[src/rtl/fnd_scan_decoder.sv]
// Receive-side decoder for a 4-digit multiplexed FND scan: filters strobe/segment pairs,
// decodes segment codes back to BCD digits and decimal points, and assembles complete frames.
module fnd_scan_decoder #(
  parameter int STABLE_CYCLES  = 16,
  parameter int TIMEOUT_CYCLES = 400_000
) (
  input  logic        clk,
  input  logic        rst,
  input  logic [3:0]  fnd_digit,
  input  logic [7:0]  fnd_data,
  output logic [15:0] digits,
  output logic [3:0]  dots,
  output logic        frame_valid,
  output logic        frame_err,
  output logic        scan_lost
);

  localparam int STAB_W = (STABLE_CYCLES > 2) ? $clog2(STABLE_CYCLES) : 1;
  localparam int TO_W   = $clog2(TIMEOUT_CYCLES + 1);

  localparam logic [STAB_W-1:0] STAB_LAST = STAB_W'(STABLE_CYCLES - 1);
  localparam logic [STAB_W-1:0] STAB_ARM  = STAB_W'(STABLE_CYCLES - 2);
  localparam logic [TO_W-1:0]   TO_LIMIT  = TO_W'(TIMEOUT_CYCLES);

  typedef enum logic [1:0] {
    SEG_DIGIT,
    SEG_DOT_ON,
    SEG_DOT_OFF,
    SEG_BAD
  } seg_kind_e;

  logic [3:0]        digit_in_q, digit_in_d;
  logic [7:0]        data_in_q, data_in_d;
  logic [STAB_W-1:0] stab_cnt_q, stab_cnt_d;
  logic              acc_valid_q, acc_valid_d;
  logic [3:0]        acc_digit_q, acc_digit_d;
  logic [7:0]        acc_data_q, acc_data_d;
  logic [TO_W-1:0]   to_cnt_q, to_cnt_d;
  logic [3:0]        seen_q, seen_d;
  logic              err_pend_q, err_pend_d;
  logic [15:0]       digits_q, digits_d;
  logic [3:0]        dots_q, dots_d;
  logic              frame_valid_q, frame_valid_d;
  logic              frame_err_q, frame_err_d;
  logic              scan_lost_q, scan_lost_d;

  logic              pair_changed;
  logic              pos_ok;
  logic [1:0]        pos;
  seg_kind_e         seg_kind;
  logic [3:0]        seg_value;

  // Input register and stability filter; one accept fires per stable pair.
  always_comb begin
    digit_in_d   = fnd_digit;
    data_in_d    = fnd_data;
    pair_changed = ({fnd_digit, fnd_data} != {digit_in_q, data_in_q});
    stab_cnt_d   = stab_cnt_q;
    if (pair_changed) begin
      stab_cnt_d = '0;
    end else if (stab_cnt_q != STAB_LAST) begin
      stab_cnt_d = stab_cnt_q + STAB_W'(1);
    end
    acc_valid_d = !pair_changed && (stab_cnt_q == STAB_ARM);
    acc_digit_d = digit_in_q;
    acc_data_d  = data_in_q;
  end

  always_comb begin
    pos_ok = 1'b1;
    pos    = 2'd0;
    case (acc_digit_q)
      4'b1110: pos = 2'd0;
      4'b1101: pos = 2'd1;
      4'b1011: pos = 2'd2;
      4'b0111: pos = 2'd3;
      default: pos_ok = 1'b0;
    endcase
  end

  always_comb begin
    seg_kind  = SEG_DIGIT;
    seg_value = 4'd0;
    case (acc_data_q)
      8'hC0: seg_value = 4'd0;
      8'hF9: seg_value = 4'd1;
      8'hA4: seg_value = 4'd2;
      8'hB0: seg_value = 4'd3;
      8'h99: seg_value = 4'd4;
      8'h92: seg_value = 4'd5;
      8'h82: seg_value = 4'd6;
      8'hF8: seg_value = 4'd7;
      8'h80: seg_value = 4'd8;
      8'h90: seg_value = 4'd9;
      8'h7F: seg_kind  = SEG_DOT_ON;
      8'hFF: seg_kind  = SEG_DOT_OFF;
      default: seg_kind = SEG_BAD;
    endcase
  end

  // Frame assembly and scan timeout; a valid accept takes priority over the terminal count.
  always_comb begin
    logic [3:0] seen_next;
    digits_d      = digits_q;
    dots_d        = dots_q;
    seen_d        = seen_q;
    err_pend_d    = err_pend_q;
    frame_valid_d = 1'b0;
    frame_err_d   = 1'b0;
    scan_lost_d   = scan_lost_q;
    to_cnt_d      = to_cnt_q;
    seen_next     = seen_q | (4'b0001 << pos);

    if (acc_valid_q && pos_ok) begin
      to_cnt_d    = '0;
      scan_lost_d = 1'b0;
      case (seg_kind)
        SEG_DIGIT: begin
          digits_d[{pos, 2'b00} +: 4] = seg_value;
          if (seen_next == 4'b1111) begin
            frame_valid_d = 1'b1;
            frame_err_d   = err_pend_q;
            seen_d        = 4'b0000;
            err_pend_d    = 1'b0;
          end else begin
            seen_d = seen_next;
          end
        end
        SEG_DOT_ON:  dots_d[pos] = 1'b1;
        SEG_DOT_OFF: dots_d[pos] = 1'b0;
        default:     err_pend_d  = 1'b1;
      endcase
    end else if (to_cnt_q != TO_LIMIT) begin
      to_cnt_d = to_cnt_q + TO_W'(1);
      if (to_cnt_q == TO_LIMIT - TO_W'(1)) begin
        scan_lost_d = 1'b1;
        seen_d      = 4'b0000;
        err_pend_d  = 1'b0;
      end
    end
  end

  always_ff @(posedge clk) begin
    if (rst) begin
      digit_in_q    <= 4'hF;
      data_in_q     <= 8'hFF;
      stab_cnt_q    <= '0;
      acc_valid_q   <= 1'b0;
      acc_digit_q   <= 4'hF;
      acc_data_q    <= 8'hFF;
      to_cnt_q      <= '0;
      seen_q        <= 4'b0000;
      err_pend_q    <= 1'b0;
      digits_q      <= 16'h0000;
      dots_q        <= 4'b0000;
      frame_valid_q <= 1'b0;
      frame_err_q   <= 1'b0;
      scan_lost_q   <= 1'b0;
    end else begin
      digit_in_q    <= digit_in_d;
      data_in_q     <= data_in_d;
      stab_cnt_q    <= stab_cnt_d;
      acc_valid_q   <= acc_valid_d;
      acc_digit_q   <= acc_digit_d;
      acc_data_q    <= acc_data_d;
      to_cnt_q      <= to_cnt_d;
      seen_q        <= seen_d;
      err_pend_q    <= err_pend_d;
      digits_q      <= digits_d;
      dots_q        <= dots_d;
      frame_valid_q <= frame_valid_d;
      frame_err_q   <= frame_err_d;
      scan_lost_q   <= scan_lost_d;
    end
  end

  assign digits      = digits_q;
  assign dots        = dots_q;
  assign frame_valid = frame_valid_q;
  assign frame_err   = frame_err_q;
  assign scan_lost   = scan_lost_q;

endmodule
[config.mk]
export PLATFORM = asap7
export DESIGN_NAME = fnd_scan_decoder
export DESIGN_NICKNAME = d
export VERILOG_FILES = /design/src/rtl/fnd_scan_decoder.sv
export SDC_FILE = /design/constraint.sdc
export NUM_CORES = 1
export LEC_CHECK = 0
export ABC_AREA = 1
export BUFFER_PORTS_ARGS = -buffer_cell BUFx2_ASAP7_75t_R
export CORE_UTILIZATION = 30
export CORNER = BC
export DETAILED_ROUTE_END_ITERATION = 8
export PLACE_DENSITY = 0.56
export SETUP_SLACK_MARGIN = 20.0
export SYNTH_ARGS = -nofsm -noshare
export SYNTH_HDL_FRONTEND = slang
export SYNTH_SLANG_ARGS = --single-unit
[constraint.sdc]
# times in ps, capacitances in fF
create_clock -name clk -period 270 [get_ports clk]
set_input_delay 54 -clock clk [delete_from_list [all_inputs] [get_ports clk]]
set_output_delay 54 -clock clk [all_outputs]
set_load 2 [all_outputs]
[asap7_excerpts/config.mk]
# Some lines of asap7/config.mk
# The design's config.mk overrides what is set with ?=.
export DONT_USE_CELLS          = *x1p*_ASAP7* *xp*_ASAP7*
export DONT_USE_CELLS          += SDF* ICG*
export PLACE_DENSITY ?= 0.60
export MIN_ROUTING_LAYER       ?= M2
export MIN_CLK_ROUTING_LAYER   ?= M4
export MAX_ROUTING_LAYER       ?= M7
[asap7_excerpts/tech.lef]
# Some lines of asap7/lef/asap7_tech_1x_201209.lef
LAYER M2
  TYPE ROUTING ;
  DIRECTION HORIZONTAL ;
  WIDTH 0.018 ;
  PITCH 0.045 0.036 ;
END M2
LAYER M3
  TYPE ROUTING ;
  DIRECTION VERTICAL ;
  PITCH 0.036 ;
  WIDTH 0.018 ;
END M3
LAYER M4
  TYPE ROUTING ;
  DIRECTION HORIZONTAL ;
  PITCH 0.048 ;
  WIDTH 0.024 ;
END M4
LAYER M5
  TYPE ROUTING ;
  DIRECTION VERTICAL ;
  PITCH 0.048 ;
  WIDTH 0.024 ;
END M5
LAYER M6
  TYPE ROUTING ;
  DIRECTION HORIZONTAL ;
  PITCH 0.064 ;
  WIDTH 0.032 ;
END M6
LAYER M7
  TYPE ROUTING ;
  DIRECTION VERTICAL ;
  PITCH 0.064 ;
  WIDTH 0.032 ;
  TYPE ROUTING ;
  DIRECTION VERTICAL ;
END M7
# Some lines of asap7/lef/asap7sc7p5t_28_R_1x_220121a.lef
SITE asap7sc7p5t
  CLASS CORE ;
  SIZE 0.054 BY 0.270 ;
END asap7sc7p5t
[asap7_excerpts/setRC.tcl]
# Some lines of asap7/setRC.tcl
# kohm/um and fF/um, for estimates until the routed wires are extracted.
set_layer_rc -layer M2 -resistance 4.62311E-02 -capacitance 1.84542E-01
set_layer_rc -layer M3 -resistance 3.63251E-02 -capacitance 1.53955E-01
set_layer_rc -layer M4 -resistance 2.03083E-02 -capacitance 1.89434E-01
set_layer_rc -layer M5 -resistance 1.93005E-02 -capacitance 1.71593E-01
set_layer_rc -layer M6 -resistance 1.18619E-02 -capacitance 1.76146E-01
set_layer_rc -layer M7 -resistance 1.25311E-02 -capacitance 1.47030E-01
set_wire_rc -signal -resistance 3.23151E-02 -capacitance 1.73323E-01
set_wire_rc -clock -resistance 5.13971E-02 -capacitance 1.44549E-01
[asap7_excerpts/cells.lib]
/* Parts of the Liberty data used for synthesis and timing (excerpt, values as in the source).
   Cells: for some kinds of gate, the type with the most total area after synthesis of the first
   run. It also covers part of the worst setup path after layout of the first run. Some of that
   path's arcs have their delay table, with only the index points near the path's slews and loads.
   Units and nominal conditions, the same in each file, are given once. Other cells, attributes and
   tables are omitted. */
/* asap7/lib/NLDM/asap7sc7p5t_AO_RVT_FF_nldm_211120.lib.gz */
library (asap7sc7p5t_AO_RVT_FF_nldm_211120) {
  delay_model : table_lookup;
  capacitive_load_unit (1,ff);
  leakage_power_unit : "1pW";
  time_unit : "1ps";
  voltage_unit : "1V";
  input_threshold_pct_fall : 50;
  input_threshold_pct_rise : 50;
  nom_temperature : 0;
  nom_voltage : 0.77;
  output_threshold_pct_fall : 50;
  output_threshold_pct_rise : 50;
  slew_lower_threshold_pct_fall : 10;
  slew_lower_threshold_pct_rise : 10;
  slew_upper_threshold_pct_fall : 90;
  slew_upper_threshold_pct_rise : 90;
  operating_conditions (PVT_0P77V_0C) {
    process : 1;
    temperature : 0;
    voltage : 0.77;
  }
  lu_table_template (delay_template_7x7_x1) {
    variable_1 : input_net_transition;
    variable_2 : total_output_net_capacitance;
  }
  cell (AOI21x1_ASAP7_75t_R) {
    area : 0.11664;
    leakage_power () {
      value : 80.7926;
    }
    pin (Y) {
      direction : output;
      function : "(!A1 * !B) + (!A2 * !B)";
      max_capacitance : 23.04;
      timing () {
        related_pin : "A1";
        timing_sense : negative_unate;
        timing_type : combinational;
        cell_rise (delay_template_7x7_x1) {
          index_1 ("10, 20");
          index_2 ("0.36, 0.72, 1.44");
          values ( \
            "6.90835, 8.06032, 10.0689", \
            "8.19471, 9.52115, 11.8893" \
          );
        }
      }
    }
    pin (A1) {
      direction : input;
      capacitance : 1.23979;
      rise_capacitance : 1.22328;
      fall_capacitance : 1.23979;
    }
    pin (A2) {
      direction : input;
      capacitance : 1.08977;
      rise_capacitance : 1.08884;
      fall_capacitance : 1.08977;
    }
    pin (B) {
      direction : input;
      capacitance : 1.24162;
      rise_capacitance : 1.24162;
      fall_capacitance : 1.23913;
    }
  }
}
/* asap7/lib/NLDM/asap7sc7p5t_OA_RVT_FF_nldm_211120.lib.gz */
library (asap7sc7p5t_OA_RVT_FF_nldm_211120) {
  lu_table_template (delay_template_7x7_x1) {
    variable_1 : input_net_transition;
    variable_2 : total_output_net_capacitance;
  }
  cell (OAI21x1_ASAP7_75t_R) {
    area : 0.11664;
    pin (Y) {
      direction : output;
      function : "(!A1 * !A2) + (!B)";
      max_capacitance : 46.08;
      timing () {
        related_pin : "A2";
        timing_sense : negative_unate;
        timing_type : combinational;
        cell_fall (delay_template_7x7_x1) {
          index_1 ("20, 40, 80");
          index_2 ("0.72, 1.44, 2.88");
          values ( \
            "8.36556, 10.1542, 13.3661", \
            "10.1684, 12.3779, 16.1787", \
            "12.2802, 15.118, 19.957" \
          );
        }
      }
    }
    pin (A1) {
      direction : input;
      capacitance : 1.23921;
      rise_capacitance : 1.23921;
      fall_capacitance : 1.22492;
    }
    pin (A2) {
      direction : input;
      capacitance : 1.07892;
      rise_capacitance : 1.07761;
      fall_capacitance : 1.07892;
    }
    pin (B) {
      direction : input;
      capacitance : 1.37889;
      rise_capacitance : 1.37827;
      fall_capacitance : 1.37889;
    }
  }
}
/* asap7/lib/NLDM/asap7sc7p5t_SIMPLE_RVT_FF_nldm_211120.lib.gz */
library (asap7sc7p5t_SIMPLE_RVT_FF_nldm_250407) {
  lu_table_template (delay_template_7x7) {
    variable_1 : input_net_transition;
    variable_2 : total_output_net_capacitance;
  }
  cell (NAND2x1_ASAP7_75t_R) {
    area : 0.08748;
    cell_leakage_power : 73.0228;
    leakage_power () {
      value : 73.0228;
    }
    pin (Y) {
      direction : output;
      function : "(!A) + (!B)";
      max_capacitance : 46.08;
    }
    pin (A) {
      direction : input;
      capacitance : 1.07898;
      rise_capacitance : 1.07898;
      fall_capacitance : 1.04531;
    }
    pin (B) {
      direction : input;
      capacitance : 1.08055;
      rise_capacitance : 1.07894;
      fall_capacitance : 1.08055;
    }
  }
  cell (NOR2x1_ASAP7_75t_R) {
    area : 0.08748;
    pin (Y) {
      direction : output;
      function : "(!A * !B)";
      max_capacitance : 46.08;
      timing () {
        related_pin : "B";
        timing_sense : negative_unate;
        timing_type : combinational;
        cell_fall (delay_template_7x7) {
          index_1 ("20, 40");
          index_2 ("0.72, 1.44, 2.88, 5.76");
          values ( \
            "8.81029, 11.4265, 15.6103, 22.5113", \
            "11.1162, 14.5169, 20.0074, 28.5541" \
          );
        }
      }
    }
    pin (A) {
      direction : input;
      capacitance : 1.08944;
      rise_capacitance : 1.05275;
      fall_capacitance : 1.08944;
    }
    pin (B) {
      direction : input;
      capacitance : 1.10419;
      rise_capacitance : 1.10419;
      fall_capacitance : 1.10223;
    }
  }
}
/* asap7/lib/NLDM/asap7sc7p5t_SEQ_RVT_FF_nldm_220123.lib */
library (asap7sc7p5t_SEQ_RVT_FF_nldm_220123) {
  lu_table_template (delay_template_7x7) {
    variable_1 : input_net_transition;
    variable_2 : total_output_net_capacitance;
  }
  cell (DFFHQNx1_ASAP7_75t_R) {
    area : 0.2916;
    leakage_power () {
      value : 150.698;
    }
    pin (QN) {
      direction : output;
      function : "IQN";
      max_capacitance : 46.08;
      timing () {
        related_pin : "CLK";
        timing_sense : non_unate;
        timing_type : rising_edge;
        cell_rise (delay_template_7x7) {
          index_1 ("5, 10, 20");
          index_2 ("2.88, 5.76");
          values ( \
            "42.5329, 51.6495", \
            "44.0722, 53.2093", \
            "46.6707, 55.7888" \
          );
        }
      }
    }
    pin (CLK) {
      direction : input;
      capacitance : 0.52201;
      rise_capacitance : 0.517449;
      fall_capacitance : 0.52201;
    }
    pin (D) {
      direction : input;
      capacitance : 0.62135;
      rise_capacitance : 0.62135;
      fall_capacitance : 0.619256;
    }
    ff (IQN,IQNN) {
      clocked_on : "CLK";
      next_state : "!D";
    }
  }
}
# Use of the excerpt's cells after synthesis of the first run

Instances and area:

| library cell                  | number | area of all instances (sq um) |
|---|---|---|
| DFFHQNx1                      | 76     | 22.162 |
| NAND2x1                       | 66     | 5.774 |
| AOI21x1                       | 35     | 4.082 |
| OAI21x1                       | 33     | 3.849 |
| NOR2x1                        | 41     | 3.587 |
| types not in the excerpt (27) | 211    | 18.400 |
| all cells                     | 462    | 57.853 |

# Cell delays on the worst setup path of the routed design of the first run

Loads are pin plus wire capacitance. Wire resistance can move a delay away from a plain table lookup.

Path kind: reg-to-reg
Launch clock arrival: 47.2 ps

Arcs:

| library cell | pins      | edge in and out | input wire delay (ps) | input slew (ps) | fanout | load (fF) | cell delay (ps) | output arrival (ps) |
|---|---|---|---|---|---|---|---|---|
| DFFHQNx1     | CLK -> QN | rise -> rise    | 0.0                   | 17.0            | 6      | 4.89      | 52.0            | 99.2 |
| INVx1        | A -> Y    | rise -> fall    | 0.3                   | 38.6            | 2      | 2.26      | 15.9            | 115.4 |
| NAND2x1      | B -> Y    | fall -> rise    | 0.1                   | 20.4            | 4      | 5.05      | 23.1            | 138.6 |
| NOR2x1       | B -> Y    | rise -> fall    | 0.3                   | 38.0            | 1      | 1.47      | 14.3            | 153.2 |
| AOI22x1      | B2 -> Y   | fall -> rise    | 0.2                   | 16.5            | 2      | 2.29      | 15.5            | 168.9 |
| NAND2x1      | B -> Y    | rise -> fall    | 0.2                   | 23.7            | 4      | 3.89      | 16.6            | 185.6 |
| OAI21x1      | A1 -> Y   | fall -> rise    | 0.4                   | 23.9            | 6      | 7.88      | 31.2            | 217.3 |
| BUFx3        | A -> Y    | rise -> rise    | 1.5                   | 54.1            | 10     | 12.12     | 30.8            | 249.6 |
| OAI21x1      | A2 -> Y   | rise -> fall    | 2.0                   | 30.0            | 1      | 1.32      | 10.9            | 262.5 |
| AOI21x1      | A1 -> Y   | fall -> rise    | 0.1                   | 14.5            | 1      | 0.66      | 8.5             | 271.1 |

Data arrival time: 271.1 ps
Data required time: 305.4 ps
Slack: 34.3 ps

==> results of run 1 <==
-- repair_timing --
item / 4_1_cts / 5_1_grt
setup endpoints to repair: 0 / 3
gates resized for setup: 0 / 1
setup buffers: 0 / 0
hold buffers: 0 / 0
-- critical path, stage by stage (launching register included) --
cell	delay (ps)
DFFHQNx1	52
INVx1	16
NAND2x1	23
NOR2x1	14
AOI22x1	16
NAND2x1	17
OAI21x1	31
BUFx3	31
OAI21x1	11
AOI21x1	9
-- cell families after synthesis --
family	after synthesis
AO/OA/AOI/OAI	92
buffers and inverters	96
AND/OR/NAND/NOR	193
flip-flops	76
XOR/XNOR	5
-- cell type report --
class | instances | area, um^2 | area share (%)
multi-input combinational | 290 | 30.8 | 47.3
clock inverter | 1 | 0.0729 | 0.112
timing repair buffer | 43 | 3.27 | 5.02
clock buffer | 15 | 2.13 | 3.27
inverter | 83 | 3.70 | 5.69
sequential | 76 | 22.2 | 34.1
tap | 102 | 2.97 | 4.57
-- path summary, 6_finish.rpt --
| path | startpoint | endpoint | slack (ps) | cells after the start |
|---|---|---|---|---|
| hold / removal | fnd_data[7] | acc_data_d[7] | 21 | 3 |
| setup reg to reg | acc_data_q[7] | digits[0] | 34 | 9 |
| hold reg to reg | acc_data_d[0] | acc_data_q[0] | 33 | 1 |
| setup / recovery | acc_data_q[7] | digits[0] | 34 | 9 |
-- flip-flops by register name, indices dropped and copies added, names as in the netlist --
name and cells:
err_pend_q 1, acc_digit_q 4, acc_valid_q 1, acc_data_d 8, scan_lost 1, seen_q 4, acc_digit_d 4, to_cnt_q 19
stab_cnt_q 4, digits 16, frame_valid 1, dots 4, frame_err 1, acc_data_q 8
-- power breakdown --
group / switching (W) / leakage [nW] / internal, W / total (W)
sequential: 0.00000781 / 11.8 / 0.000428 / 0.000436
clock: 0.000151 / 1.86 / 0.000202 / 0.000353
combinational: 0.0000374 / 25.8 / 0.0000247 / 0.0000621
-- Yosys cell counts, drive strengths merged --
cell type   n  area, um^2
XNOR2       2       0.321
OA21       10        1.02
INV        83        3.70
AO21        7       0.627
AND4        3       0.306
OA22        1       0.146
NOR3        3       0.481
OR2        15        1.31
AND2        8       0.700
XOR2        3       0.481
AOI22       3       0.437
OR4         7       0.714
BUF        13        1.21
OAI21      33        3.85
NAND3      26        4.30
AND3       18        1.57
NAND2      67        5.92
NOR2       42        3.73
AOI21      35        4.08
AO22        1       0.131
OR3         4       0.350
AO221       1       0.146
OAI22       1       0.146
DFFHQN     76        22.2
-- stage by stage --
stage | hold slack (ps) | worst slack, ps | total power [W] | instance area [um^2]
finish | 20.6 | 34.3 | 0.000851 | 65.1
global route | 17.0 | 22.7 | 0.000873 | 65.1
CTS | 18.8 | 30.7 | 0.000859 | 65.1
detailed placement | 34.1 | 30.7 | 0.000514 | 62.9
global placement | 34.0 | 32.4 | 0.000514 | 62.9
floorplan | 33.2 | 49.5 | 0.000503 | 57.9
-- metal layers --
layer	GRT usage (%)	routed length (um)	up-vias
M1	-	-	1545
M5	1.97	31	0
M2	10.5	392	1878
M3	8.80	418	101
M4	2.06	60	26
M6	0	0	0
M7	0	0	-
==> impl_metrics.env, run 1 <==
export IMPL_fin_worst_skew_ps=3.58
export IMPL_ios=37
export IMPL_avgSynthCellArea_um2=0.125
export IMPL_hold_viol=0
export IMPL_final_nets=517
export IMPL_fin_crit_sh_pct=87.3
export IMPL_clk_latency_ps=48
export IMPL_insertedDiodeCount=0
export IMPL_ir_worst_vdd_mv=3.30
export IMPL_power_leakage_nw=39.4
export IMPL_final_common_cell="INVx1"
export IMPL_maxSlewHeadroom_pct=78.2
export IMPL_outcome="completed"
export IMPL_end_kind="flip-flop"
export IMPL_rows=51
export IMPL_cap_violations=0
export IMPL_drtPass1Iterations=3
export IMPL_grtUsageTotal_pct=4.74
export IMPL_routed_wl_um=902
export IMPL_die_w_um=15.9
export IMPL_port_buffers=36
export IMPL_synth_xor_area_share_pct=1.39
export IMPL_final_fill_count=903
export IMPL_root_buffer="BUFx4"
export IMPL_cts_max_level=3
export IMPL_tightest_slew_ps=69.7
export IMPL_power_density_mw_per_mm2=13100
export IMPL_cts_buffers=9
export IMPL_cp_max_fo=10
export IMPL_tns_ps=0
export IMPL_core_area_um2=190
export IMPL_grt_max_degree=22
export IMPL_grt_pass1_wl_um=1540
export IMPL_netlist_area_um2=57.9
export IMPL_grt_ovfl_total=0
export IMPL_synthDistinctLibCells=32
export IMPL_synth_comb_area_leader="simple AND/OR/NAND/NOR gates"
export IMPL_syn_nets=476
export IMPL_critPathLaunchType="flip-flop"
export IMPL_vias=3550
export IMPL_hold_class="primary input to flip-flop"
export IMPL_dp_cells=594
export IMPL_instances_no_fill=610
export IMPL_clk_pin_slew_ps=17
export IMPL_yosys_warnings=1
export IMPL_synthToLayoutAreaGrowth_pct=12.5
export IMPL_drc=0
export IMPL_globalplace_congestion=0.529
export IMPL_die_height_um=15.9
export IMPL_drive_gt1_share_pct=20.7
export IMPL_final_util_pct=34.2
export IMPL_setup_worst_path_class="flip-flop to flip-flop"
export IMPL_dieArea_um2=252
export IMPL_clkSinkCount=76
export IMPL_start_util_pct=30.4
export IMPL_cts_max_path_buffers=2
export IMPL_layout_common_cells="80 x INVx1, 76 x DFFHQNx1, 66 x NAND2x1, 41 x NOR2x1, 37 x BUFx2"
export IMPL_synth_compound_area_share_pct=18.3
export IMPL_postRouteAntennaNets=0
export IMPL_drtIter0Drc=104
export IMPL_maxSlewViolCount=0
export IMPL_synthSimpleGateAreaFrac_pct=33.5
export IMPL_synth_seq_cells=76
export IMPL_synth_cells=462
export IMPL_min_period_ps=236
export IMPL_worstPathArrival_ps=271
export IMPL_setup_viol=0
export IMPL_grt_pass1_vias=3462
export IMPL_synth_seq_area_share_pct=38.3
export IMPL_tritoncts="done"
export IMPL_cp_required_ps=305
export IMPL_viasPerCell=5.82
export IMPL_dp_hpwl_um=726
export IMPL_fmax_mhz=4240
export IMPL_rsz0062_at_grt="no"
export IMPL_avgRoutedWirePerCell_um=1.48
export IMPL_synth_fa_ha_area_share_pct=0
(Power assumes the default switching activity.)
==> run 2, diff against run 1 <==
--- a/config.mk
+++ b/config.mk
@@ -5,12 +5,11 @@
 export SDC_FILE = /design/constraint.sdc
 export NUM_CORES = 1
 export LEC_CHECK = 0
-export ABC_AREA = 1
+export ABC_AREA = 0
 export BUFFER_PORTS_ARGS = -buffer_cell BUFx2_ASAP7_75t_R
 export CORE_UTILIZATION = 30
 export CORNER = BC
 export DETAILED_ROUTE_END_ITERATION = 8
-export PLACE_DENSITY = 0.56
 export SETUP_SLACK_MARGIN = 20.0
 export SYNTH_ARGS = -nofsm -noshare
 export SYNTH_HDL_FRONTEND = slang
==> run 2 against run 1 <==
  * Global-route usage about the same
  * Register-to-register slack worse by 7 ps
  * Clock skew down 0.21 ps
  * Maximum frequency down 3.0%
  * Total power up 1.6%
  * Sequential cell count unchanged
  * Area after synthesis down 13%
  * Wire length down 6.1%
  * Non-clock buffer count unchanged
  * Core utilization up 1.0 points
==> impl_metrics.env, run 2 <==
export IMPL_outcome="completed"
export IMPL_cap_violations=0
export IMPL_grt_pass1_wl_um=1390
export IMPL_yosys_warnings=1
export IMPL_power_density_mw_per_mm2=15000
export IMPL_synth_fa_ha_area_share_pct=0
export IMPL_m3_usage_pct=9.30
export IMPL_largest_reg_flops=19
export IMPL_instances_no_fill=504
export IMPL_regMostFlops="to_cnt_q"
export IMPL_synthFlopType="DFFHQNx1"
export IMPL_hold_viol=0
export IMPL_r2r_cells=6
export IMPL_synth_most_common_cell="DFFHQNx1"
export IMPL_r2r_end="to_cnt_q[18]"
export IMPL_synthToLayoutAreaGrowth_pct=14.1
export IMPL_fmax_mhz=4110
export IMPL_total_power_w=0.000865
export IMPL_startpoint="to_cnt_q[0]"
export IMPL_m4_usage_pct=2.62
export IMPL_switching_share_pct=24.8
export IMPL_cts_buffers=9
export IMPL_rows=47
export IMPL_clk_pin_slew_ps=21
export IMPL_p_int_w=0.000650
export IMPL_syn_nets=382
export IMPL_synth_cells=368
export IMPL_cpMostUsedCell="OR4x1"
export IMPL_cts_max_path_buffers=2
export IMPL_hold_end="acc_digit_d[0]"
export IMPL_holdPathStages=2
export IMPL_fin_worst_skew_ps=3.37
export IMPL_vias=3153
export IMPL_power_leakage_nw=36.3
export IMPL_drive_gt1_share_pct=34.1
export IMPL_avgSynthCellArea_um2=0.137
export IMPL_maxSlewViolCount=0
export IMPL_pwr_share_seq_pct=50.5
export IMPL_maxSlewHeadroom_pct=73.5
export IMPL_cts_resized_gates=0
export IMPL_yosys_area_top_type="DFFHQNx1"
export IMPL_place_ws_ps=23.3
export IMPL_busiest_layer="M2"
export IMPL_slowest_delay_ps=53
export IMPL_globalplace_congestion=0.520
export IMPL_cts_max_level=3
export IMPL_grt_max_degree=25
export IMPL_routed_wl_um=847
export IMPL_regToRegSetupSlack_ps=27
export IMPL_tritoncts="done"
export IMPL_cpMaxStageDelayCell="DFFHQNx2"
export IMPL_clk_latency_ps=49
export IMPL_switching_power_w=0.000214
export IMPL_critPathBufInv=0
export IMPL_cp_required_ps=312
export IMPL_worstPathArrival_ps=285
export IMPL_ys_top_cells_by_area="DFFHQNx1 44%, NAND2x1 5.7%, AND3x1 3.6%"
export IMPL_synth_top_area_share_pct=43.9
export IMPL_dieArea_um2=224
export IMPL_dp_hpwl_um=646
export IMPL_port_buffers=36
export IMPL_rsz0062_at_grt="no"
export IMPL_grt_pass1_vias=3091
export IMPL_synth_seq_area_share_pct=43.9
export IMPL_synthSimpleGateAreaFrac_pct=26.9
export IMPL_root_buffer="BUFx4"
export IMPL_drtPass1Iterations=3
export IMPL_min_from="fnd_digit[0]"
export IMPL_critPathLaunchType="flip-flop"
export IMPL_die_height_um=15.0
export IMPL_synthDistinctLibCells=39
export IMPL_path_delay_family="simple AND/OR/NAND/NOR gates"
export IMPL_core_area_um2=164
export IMPL_yosys_top_cells_count="76 x DFFHQNx1, 42 x INVx1, 33 x NAND2x1"
export IMPL_synth_seq_cells=76
export IMPL_cp_max_fo=6
export IMPL_use_m2_pct=9.99
export IMPL_setup_viol=0
export IMPL_postCtsSetupBuffers=0
export IMPL_viasPerCell=6.26
export IMPL_ios=37
export IMPL_synthArstFlopShare_pct=0
export IMPL_tightest_slew_ps=84.7
export IMPL_ctsHoldBuffers=0
export IMPL_fin_crit_sh_pct=90.0
export IMPL_synth_xor_area_share_pct=5.11
export IMPL_postRouteAntennaNets=0
export IMPL_grt_ovfl_total=0
export IMPL_netlist_area_um2=50.5
export IMPL_avgRoutedWirePerCell_um=1.68
export IMPL_final_common_cell="DFFHQNx1"
export IMPL_fin_ws_ps=26.9
export IMPL_reg2reg_from="to_cnt_q[0]"
export IMPL_clock_power_share_pct=43.3
export IMPL_layout_common_cells="75 x DFFHQNx1, 42 x INVx1, 36 x BUFx2, 33 x NAND2x1, 21 x AND3x1"
export IMPL_synth_comb_area_leader="simple AND/OR/NAND/NOR gates"
export IMPL_end_kind="flip-flop"
export IMPL_setup_worst_path_class="flip-flop to flip-flop"
export IMPL_grtUsageTotal_pct=4.78
export IMPL_dp_cells=488
export IMPL_drc=0
export IMPL_start_util_pct=30.8
export IMPL_final_nets=419
export IMPL_comb_power_share_pct=6.1
export IMPL_clkSinkCount=76
export IMPL_worstPathCellList="OR5x2 -> OR4x1 -> OR4x2 -> OR4x1 -> XOR2x2 -> AND2x4"
export IMPL_synth_compound_area_share_pct=17.6
export IMPL_hold_class="primary input to flip-flop"
export IMPL_die_w_um=15.0
export IMPL_drtIter0Drc=56
export IMPL_insertedDiodeCount=0
export IMPL_ir_worst_vdd_mv=3.49
export IMPL_min_period_ps=243
export IMPL_tns_ps=0
==> run 2: metal layers <==
layer	up-vias	wire, um	part of all wire (%)
M7	-	0	0
M4	27	57	6.7
M3	113	415	49
M2	1678	350	41
M5	0	22	2.6
M6	0	0	0
M1	1335	-	-
==> run 2: metrics by stage <==
stage / util (%) / instance area, um^2 / hold WS, ps
5_1_grt: 35.2 / 57.6 / 15.0
3_3_place_gp: 33.6 / 55.1 / 34.4
3_5_place_dp: 33.6 / 55.1 / 34.8
2_1_floorplan: - / 50.5 / 33.2
6_report: 35.2 / 57.6 / 17.9
4_1_cts: 35.2 / 57.6 / 16.1
==> run 2: cell families (layout without fill, tap and decap cells) <==
logic type                Yosys count  in the layout
xor gates and xnor gates           16             16
buffers and inverters              59            101
DFF                                76             76
and+or+nand+nor                   142            142
AOI/OAI and AO/OA                  75             75
==> run 2: worst max-delay path by stage <==
stage	endpoint	slack [ps]	cells past startpoint
detailed placement	to_cnt_q[18]	23	6
floorplan	to_cnt_q[18]	15	7
global route	to_cnt_q[18]	22	6
CTS	to_cnt_q[18]	27	6
global placement	to_cnt_q[18]	26	6
finish	to_cnt_q[18]	27	6
==> run 2: cell type report <==
| type | instances | area (um^2) |
|---|---|---|
| Tap cell | 94 | 2.74 |
| Timing Repair Buffer | 43 | 3.24 |
| Clock inverter | 5 | 0.773 |
| Sequential cell | 76 | 22.2 |
| Inverter | 42 | 1.84 |
| Fill cell | 723 | 106 |
| Clock buffer | 11 | 1.79 |
| Multi-Input combinational cell | 233 | 25.1 |
==> run 2: power by group through the flow <==
stage	Sequential (W)	Clock, W	Combinational, W
6_report	0.000437	0.000374	0.0000531
4_1_cts	0.000437	0.000380	0.0000535
3_5_place_dp	0.000454	0	0.0000534
3_3_place_gp	0.000454	0	0.0000528
2_1_floorplan	0.000452	0	0.0000445
5_1_grt	0.000437	0.000393	0.0000558
==> run 2: worst register-to-register path, stage by stage (launching register included) <==
cell and delay [ps]:
DFFHQNx2 53, OR5x2 48, OR4x1 30, OR4x2 37
OR4x1 29, XOR2x2 26, AND2x4 13
